File: config.mk
export PLATFORM = ihp-sg13g2
export DESIGN_NAME = rs_decode_sequencer
export DESIGN_NICKNAME = d
export VERILOG_FILES = /design/src/rtl/rs_decode_sequencer.sv
export SDC_FILE = /design/constraint.sdc
export NUM_CORES = 1
export LEC_CHECK = 0
export CORE_UTILIZATION = 52
export DETAILED_ROUTE_END_ITERATION = 10
export DONT_BUFFER_PORTS = 1
export PLACE_DENSITY = 0.8
export REMOVE_ABC_BUFFERS = 1
export SKIP_LAST_GASP = 1
export SLEW_MARGIN = 10
export SYNTH_ARGS = -nofsm -noshare
export SYNTH_HDL_FRONTEND = slang
export SYNTH_SLANG_ARGS = --single-unit
File: constraint.sdc
create_clock -name CLK -period 1.1 [get_ports CLK]
set_input_delay 0.165 -clock CLK [delete_from_list [all_inputs] [get_ports CLK]]
set_output_delay 0.165 -clock CLK [all_outputs]
set_load 0.02 [all_outputs]
File: src/rtl/rs_decode_sequencer.sv
// Control sequencer for the 15/11 Reed-Solomon decoder over GF(16): load/syndrome, Euclid solve,
// Chien/Forney evaluation and corrected-message readout. Holds no GF arithmetic.
module rs_decode_sequencer #(
  parameter int unsigned N           = 15,
  parameter int unsigned K           = 11,
  parameter int unsigned EUC_TIMEOUT = 31,
  parameter int unsigned T           = 2
) (
  input  logic       CLK,
  input  logic       RESET_N,
  input  logic       IN_VALID,
  output logic       IN_READY,
  output logic       SYN_CLR,
  output logic       SYN_EN,
  input  logic       SYN_ZERO,
  output logic       EUC_START,
  input  logic       EUC_DONE,
  input  logic [2:0] ERR_LOC_DEG,
  output logic       CHIEN_LOAD,
  output logic       CHIEN_EN,
  input  logic [2:0] ROOT_CNT,
  output logic       BUF_WR_EN,
  output logic [3:0] BUF_WR_ADDR,
  output logic [3:0] BUF_RD_ADDR,
  output logic       CORR_EN,
  output logic       OUT_VALID,
  input  logic       OUT_READY,
  output logic       OUT_LAST,
  output logic       DEC_FAIL,
  output logic       BUSY
);

  localparam logic [4:0] LastSym = 5'(N - 1);
  localparam logic [4:0] EucLast = 5'(EUC_TIMEOUT - 1);
  localparam logic [3:0] LastOut = 4'(K - 1);
  localparam logic [2:0] MaxDeg  = 3'(T);

  typedef enum logic [6:0] {
    StIdle  = 7'b0000001,
    StLoad  = 7'b0000010,
    StEval  = 7'b0000100,
    StEuc   = 7'b0001000,
    StChien = 7'b0010000,
    StFin   = 7'b0100000,
    StOut   = 7'b1000000
  } state_e;

  state_e     state_q, state_d;
  logic [4:0] sym_cnt_q, sym_cnt_d;
  logic [4:0] cyc_cnt_q, cyc_cnt_d;
  logic [2:0] deg_q, deg_d;
  logic       dec_fail_q, dec_fail_d;
  logic       corr_en_q, corr_en_d;
  logic [3:0] rd_addr_q, rd_addr_d;

  logic in_ready, euc_start, chien_load, chien_en, out_valid;

  always_ff @(posedge CLK or negedge RESET_N) begin
    if (!RESET_N) begin
      state_q    <= StIdle;
      sym_cnt_q  <= '0;
      cyc_cnt_q  <= '0;
      deg_q      <= '0;
      dec_fail_q <= 1'b0;
      corr_en_q  <= 1'b0;
      rd_addr_q  <= '0;
    end else begin
      state_q    <= state_d;
      sym_cnt_q  <= sym_cnt_d;
      cyc_cnt_q  <= cyc_cnt_d;
      deg_q      <= deg_d;
      dec_fail_q <= dec_fail_d;
      corr_en_q  <= corr_en_d;
      rd_addr_q  <= rd_addr_d;
    end
  end

  always_comb begin
    state_d    = state_q;
    sym_cnt_d  = sym_cnt_q;
    cyc_cnt_d  = cyc_cnt_q;
    deg_d      = deg_q;
    dec_fail_d = dec_fail_q;
    corr_en_d  = corr_en_q;
    rd_addr_d  = rd_addr_q;
    in_ready   = 1'b0;
    euc_start  = 1'b0;
    chien_load = 1'b0;
    chien_en   = 1'b0;
    out_valid  = 1'b0;

    unique case (state_q)
      StIdle: begin
        in_ready = 1'b1;
        if (IN_VALID) begin
          sym_cnt_d = 5'd1;
          state_d   = StLoad;
        end
      end
      StLoad: begin
        in_ready = 1'b1;
        if (IN_VALID) begin
          if (sym_cnt_q == LastSym) begin
            sym_cnt_d = '0;
            state_d   = StEval;
          end else begin
            sym_cnt_d = sym_cnt_q + 5'd1;
          end
        end
      end
      StEval: begin
        if (SYN_ZERO) begin
          corr_en_d = 1'b0;
          rd_addr_d = '0;
          state_d   = StOut;
        end else begin
          euc_start = 1'b1;
          cyc_cnt_d = '0;
          state_d   = StEuc;
        end
      end
      StEuc: begin
        // A done pulse on the final timeout cycle still counts as success.
        if (EUC_DONE) begin
          deg_d     = ERR_LOC_DEG;
          cyc_cnt_d = '0;
          rd_addr_d = '0;
          if (ERR_LOC_DEG > MaxDeg) begin
            dec_fail_d = 1'b1;
            state_d    = StOut;
          end else begin
            chien_load = 1'b1;
            state_d    = StChien;
          end
        end else if (cyc_cnt_q == EucLast) begin
          dec_fail_d = 1'b1;
          cyc_cnt_d  = '0;
          rd_addr_d  = '0;
          state_d    = StOut;
        end else begin
          cyc_cnt_d = cyc_cnt_q + 5'd1;
        end
      end
      StChien: begin
        chien_en = 1'b1;
        if (cyc_cnt_q == LastSym) begin
          cyc_cnt_d = '0;
          rd_addr_d = '0;
          state_d   = StFin;
        end else begin
          cyc_cnt_d = cyc_cnt_q + 5'd1;
          rd_addr_d = rd_addr_q + 4'd1;
        end
      end
      StFin: begin
        if (ROOT_CNT == deg_q) begin
          corr_en_d = 1'b1;
        end else begin
          dec_fail_d = 1'b1;
          corr_en_d  = 1'b0;
        end
        rd_addr_d = '0;
        state_d   = StOut;
      end
      StOut: begin
        out_valid = 1'b1;
        if (OUT_READY) begin
          if (rd_addr_q == LastOut) begin
            rd_addr_d  = '0;
            corr_en_d  = 1'b0;
            dec_fail_d = 1'b0;
            state_d    = StIdle;
          end else begin
            rd_addr_d = rd_addr_q + 4'd1;
          end
        end
      end
      default: state_d = StIdle;
    endcase
  end

  assign IN_READY    = in_ready;
  assign SYN_CLR     = (state_q == StIdle);
  assign SYN_EN      = IN_VALID & in_ready;
  assign BUF_WR_EN   = IN_VALID & in_ready;
  assign BUF_WR_ADDR = sym_cnt_q[3:0];
  assign BUF_RD_ADDR = rd_addr_q;
  assign EUC_START   = euc_start;
  assign CHIEN_LOAD  = chien_load;
  assign CHIEN_EN    = chien_en;
  assign CORR_EN     = corr_en_q;
  assign OUT_VALID   = out_valid;
  assign OUT_LAST    = out_valid & (rd_addr_q == LastOut);
  assign DEC_FAIL    = dec_fail_q;
  assign BUSY        = (state_q != StIdle);

endmodule

==> results of run 1 <==
==> registers in the layout, indices dropped and copies added (netlist names) <==
name and flops:
sym_cnt_q 5, CORR_EN 1, deg_q 3, DEC_FAIL 1, cyc_cnt_q 5, state_q 7, BUF_RD_ADDR 4
==> worst min-delay path by stage <==
| stage | from | endpoint | slack (ns) | cells past startpoint |
|---|---|---|---|---|
| after CTS | RESET_N | cyc_cnt_q[1] | 0.06 | 0 |
| final | RESET_N | deg_q[2] | 0.06 | 0 |
| after floorplan | RESET_N | BUF_RD_ADDR[0] | 0.26 | 0 |
| after global routing | RESET_N | deg_q[2] | 0.03 | 0 |
| after global placement | RESET_N | cyc_cnt_q[1] | 0.27 | 0 |
| after detailed placement | RESET_N | cyc_cnt_q[1] | 0.27 | 0 |
==> per-stage QoR <==
stage               TNS [ns]  std cells  util, %  cell area, um2  setup WS, ns
global route           -7.00        327     72.9            4280        -0.309
detailed placement     -1.59        292     62.4            3670        -0.158
finish                 -4.63        327     72.9            4280        -0.246
CTS                    -2.84        321     69.6            4090        -0.153
floorplan              -1.36        210        -            3020        -0.151
global placement       -1.10        292     62.4            3670        -0.126
==> synth_stat cells <==
master    number
buf_4          1
buf_8          2
xor2_1         3
nand2b_1       9
and4_1         6
a221oi_1       1
inv_1         12
nor4_2         1
mux2_1         5
nor3_2         1
nand3_1       13
buf_2          5
nor4_1         4
a22oi_1        3
xnor2_1        6
nand4_1        5
inv_2          2
and2_1         8
nor2_2         1
o21ai_1       22
nor2_1        21
nand3b_1       1
buf_1          6
or4_1          2
nor3_1         4
a21oi_1       13
a21o_1         4
or2_1          6
nor2b_2        1
nor2b_1        4
nand2_1       26
dfrbpq_1      26
==> worst max-delay path, delay by kind of cell, from the launching register on <==
kind / cells / cell delay (ns)
flip-flops: 1 / 0.21
buffers and inverters: 3 / 0.33
AO/OA/AOI/OAI: 2 / 0.32
AND/OR/NAND/NOR: 3 / 0.34
==> area by class of cell <==
cell class	instances	area, um2
multi-input cells	170	1760
fillers	265	1590
flip-flops and latches	26	1280
repair buffers	110	1060
inverters	14	99.8
clock buffers	5	72.6
clock inverters	2	10.9
==> repair_timing <==
action | in CTS | in global routing
setup buffers | 28 | 15
pin swaps | 19 | 24
endpoints found under the setup margin | 33 | 34
resized for setup | 36 | 29
==> report_power, final <==
group | switching (W) | internal (W) | total (W)
clock | 0.000218 | 0.000174 | 0.000392
combinational | 0.000893 | 0.000893 | 0.00179
sequential | 0.000106 | 0.00159 | 0.00170
total | 0.00122 | 0.00266 | 0.00388
==> metal layers <==
| metal | vias to the layer above | part of all wire, % | track usage, % |
|---|---|---|---|
| Metal1 | 1000 | - | - |
| Metal2 | 863 | 52 | 20.6 |
| Metal3 | 102 | 40 | 11.7 |
| Metal4 | 0 | 8.8 | 0 |
| Metal5 | - | 0 | 0 |
==> cell families after synthesis <==
family / Yosys count / share of synthesized area (%)
AND/OR/NAND/NOR: 113 / 32.5
multiplexers: 5 / 2.86
XOR/XNOR: 9 / 4.12
flip-flops: 26 / 40.2
AO/OA/AOI/OAI: 43 / 13.1
buffers and inverters: 28 / 7.27
==> flow_summary.yaml, run 1 <==
setup_path:
  crit_path_end: "state_q[6]"
  rr_endpoint: "state_q[6]"
  cp_common_cell: "buf_2"
  reg2reg_slack_ns: -0.25
  cp_max_fo: 4
  cp_cell_sequence: "buf_4 > nor3_2 > buf_2 > and4_2 > a22oi_1 > nand3_1 > buf_2 > o21ai_1"
  r2r-start: "state_q[5]"
  startpoint_type: "flip-flop"
  worstSetupPathType: "reg -> reg"
  cp.required_ns: 1.16
  worst_ep_arrival_time_ns: 1.41
  reg2reg_depth: 8
  startpoint: "state_q[5]"
  slowest_delay_ns: 0.21
  end_kind: "flip-flop"
  crit_path_top_delay_cell: "dfrbpq_2"
synthesis:
  avgSynthCellArea_um2: 14.2
  synth_top_area_share_pct: 40.2
  syn_inst: 224
  synth_area_leaders: "dfrbpq_1 40%, o21ai_1 6.3%, nand2_1 6.0%"
  yosysTopAreaCell: "dfrbpq_1"
  syn-cell-area_um2: 3170
  synth_seq_cells: 26
  yosys.cell_types.count: 32
  yosysSeqAreaShare_pct: 40.2
  ys.warnings.count: 1
floorplanning:
  core_area_um2: 5880
  fp.dieW_um: 113
  num_rows: 20
  initial_utilization_pct: 53.9
  io_pins: 32
  well_tap_count: 0
  die_area_um2: 12800
  dieHeight_um: 113
global_route:
  grt_max_degree: 27
  first_global_vias: 1836
  gr-total-overflow: 0
  grtUsageTotal_pct: 7.82
  grt_pass1_wl_um: 11100
  antenna_found_initial: 0
placed_design:
  io_buffers: 0
  gp_congestion: 0.507
  dpl.hpwl_um: 5030
clocking:
  ctsLongestPathBuffers: 2
  cts_tree: "built"
  root_buffer: "buf_4"
  htree_levels: 2
  clk_pin_slew_ns: 0.05
  cts_sinks: 26
  worstSkewPairLatency_ns: 0.20
  numCtsBuffers: 5
  postCtsHoldBufs: 0
cells_and_area:
  mostFrequentLayoutCells: "77 x buf_1, 22 x o21ai_1, 21 x dfrbpq_1"
  diodes: 0
  area_growth_pct: 35.1
  final_common_cell: "buf_1"
  drive_gt1_share_pct: 22.9
  fin_nets: 339
timing:
  fin_crit_ns: 1.35
  clock_skew_ns: 0.00718
  whs_ns: 0.0557
  rsz0062_at_grt: "yes"
  fmax_mhz: 743
  hold_viol_final: 0
  drv_fanout: 0
  worst_slew_pin_slew_ns: 0.235
  fin_crit_sh_pct: 122
  maxSlewViolCount: 0
  layout_setup_ws_ns: -0.246
  slew_headroom_pct: 90.6
  setup_viol_count_final: 33
drt:
  dr_wl_metal4_um: 662
  drt_iter0_drc: 147
  via_count: 1965
  drc_errors: 0
  avgRoutedWirePerCell_um: 23.0
  viasPerCell: 6.01
  drt-pass1-iter-count: 4
  dr_wl_metal3_um: 2980
  ant_nets: 0
  routed_wl_um: 7510
  drt-metal2-wl_um: 3870
run:
  cap_violations: 0
status:
  status: "finished, violations left"
  violations: "negative setup slack"
power_and_ir_drop:
  p_leak_nw: 132
  finalPower_w: 0.00388
  peakVddDrop_mv: 8.95
  pwr_density_cell_nw_per_um2: 905
hold_path:
  hp-class: "in -> async"
Note: power is estimated with default switching activity, not from simulation.
==> run 2: changes to the inputs <==
--- a/config.mk
+++ b/config.mk
@@ -8,7 +8,8 @@
 export CORE_UTILIZATION = 52
 export DETAILED_ROUTE_END_ITERATION = 10
 export DONT_BUFFER_PORTS = 1
-export PLACE_DENSITY = 0.8
+export HOLD_SLACK_MARGIN = 0.03
+export PLACE_DENSITY_LB_ADDON = 0.2
 export REMOVE_ABC_BUFFERS = 1
 export SKIP_LAST_GASP = 1
 export SLEW_MARGIN = 10
==> flow_summary.yaml, run 2 (synthesis results as in run 1) <==
drt:
  viasPerCell: 6.12
  drt-pass1-iter-count: 4
  routed_wl_um: 7420
  avgRoutedWirePerCell_um: 22.5
  ant_nets: 0
  via_count: 2021
  drt_iter0_drc: 172
  drc_errors: 0
cells_and_area:
  diodes: 0
  mostFrequentLayoutCells: "80 x buf_1, 22 x o21ai_1, 21 x buf_2"
  area_growth_pct: 34.7
  drive_gt1_share_pct: 22.4
  n_fill_cell: 279
  fin_nets: 342
  reg_top3: "state_q (7), cyc_cnt_q (5), sym_cnt_q (5)"
  regMostFlops: "state_q"
  largest_reg_flops: 7
  multiInputGateArea_um2: 1770
  final_common_cell: "buf_1"
  instances_no_fill: 330
  regArea_um2: 1280
hold_path:
  hp-class: "in -> async"
placed_design:
  place_ws_ns: -0.129
  place_inst: 293
  gp_congestion: 0.518
  io_buffers: 0
  dpl.hpwl_um: 5430
clocking:
  htree_levels: 2
  root_buffer: "buf_4"
  clk_pin_slew_ns: 0.05
  worstSkewPairLatency_ns: 0.20
  cts_sinks: 26
  numCtsBuffers: 5
  cts_tree: "built"
  ctsLongestPathBuffers: 2
setup_path:
  crit_path_top_delay_cell: "dfrbpq_2"
  cp_max_fo: 7
  cp_num_buf_inv: 3
  end_kind: "flip-flop"
  worstSetupPathType: "reg -> reg"
  cp.required_ns: 1.18
  cp_common_cell: "buf_2"
  cp_cell_sequence: "nor2b_2 > buf_2 > nand3_1 > buf_2 > nand2b_1 > buf_2 > and2_2 > and4_1 > a21o_1"
  slowest_delay_ns: 0.20
  path_delay_family: "simple AND/OR/NAND/NOR gates"
  startpoint_type: "flip-flop"
  worst_ep_arrival_time_ns: 1.40
timing:
  layout_setup_ws_ns: -0.217
  hold_viol_final: 0
  fin_crit_sh_pct: 120
  worst_slew_pin_slew_ns: 0.217
  fmax_mhz: 759
  drv_fanout: 0
  rsz0062_at_grt: "yes"
  fin_crit_ns: 1.32
  clock_skew_ns: 0.0110
  setup_viol_count_final: 32
  whs_ns: 0.0565
  slew_headroom_pct: 91.4
  maxSlewViolCount: 0
  finalSetupTns_ns: -3.94
global_route:
  busiest_layer: "Metal2"
  grtUsageTotal_pct: 8.02
  grt.metal2_usage_pct: 22.0
  grt_pass1_wl_um: 11500
  grt_use_metal4_pct: 0.341
  gr-usage-metal3_pct: 11.1
  grt_max_degree: 27
  gr-total-overflow: 0
  first_global_vias: 1920
  antenna_found_initial: 0
floorplanning:
  num_rows: 20
  initial_utilization_pct: 53.9
  well_tap_count: 0
  fp.dieW_um: 113
  io_pins: 32
  core_area_um2: 5880
  die_area_um2: 12800
  dieHeight_um: 113
power_and_ir_drop:
  finalPower_w: 0.00376
  peakVddDrop_mv: 8.95
  pwr_density_cell_nw_per_um2: 880
  p_leak_nw: 130
status:
  status: "finished, violations left"
  violations: "negative setup slack"
run:
  cap_violations: 0
==> run 2: power breakdown <==
group          internal, W  switching, W
clock network     0.000174      0.000214
logic             0.000802      0.000871
registers          0.00159      0.000104
==> run 2: final cells by class <==
| class | instances | area share (%) |
|---|---|---|
| Timing Repair Buffer | 113 | 24.5 |
| Multi-Input combinational cell | 170 | 41.4 |
| Clock buffer | 5 | 1.70 |
| Sequential cell | 26 | 30.1 |
| Inverter | 14 | 2.12 |
| Clock inverter | 2 | 0.255 |
==> run 2: worst paths after layout <==
kind                       cells past startpoint              to  slack (ns)            from
min in group CLK                               1        deg_q[0]        0.09  ERR_LOC_DEG[0]
setup reg to reg                               9  BUF_RD_ADDR[2]       -0.22      state_q[0]
hold / removal                                 0    cyc_cnt_q[4]        0.06         RESET_N
hold reg to reg                                2    cyc_cnt_q[4]        0.32    cyc_cnt_q[4]
setup / recovery                               9  BUF_RD_ADDR[2]       -0.22      state_q[0]
max in group asynchronous                      0    sym_cnt_q[2]        1.01         RESET_N
==> run 2: stage by stage <==
| step | area, um2 | util (%) |
|---|---|---|
| after global routing | 4270 | 72.6 |
| final | 4270 | 72.6 |
| after floorplan | 3020 | - |
| after global placement | 3670 | 62.5 |
| after CTS | 4120 | 70.0 |
| after detailed placement | 3670 | 62.5 |
==> run 2: timing repair <==
item	in CTS	in global routing
resized for setup	41	26
setup buffers	29	12
pin swaps	24	24
hold endpoints to repair	0	0
hold buffers	0	0
endpoints found under the setup margin	32	35
gates cloned	0	0
==> run 2: worst register-to-register path, stage by stage, from the launching register on <==
cell      delay, ns
dfrbpq_2       0.20
nor2b_2        0.13
buf_2          0.10
nand3_1        0.15
buf_2          0.13
nand2b_1       0.09
buf_2          0.09
and2_2         0.12
and4_1         0.09
a21o_1         0.10
==> run 2: layer usage <==
metal,up-vias,wire length [um]
Metal2,894,3810
Metal5,-,0
Metal3,128,2910
Metal1,999,-
Metal4,0,703
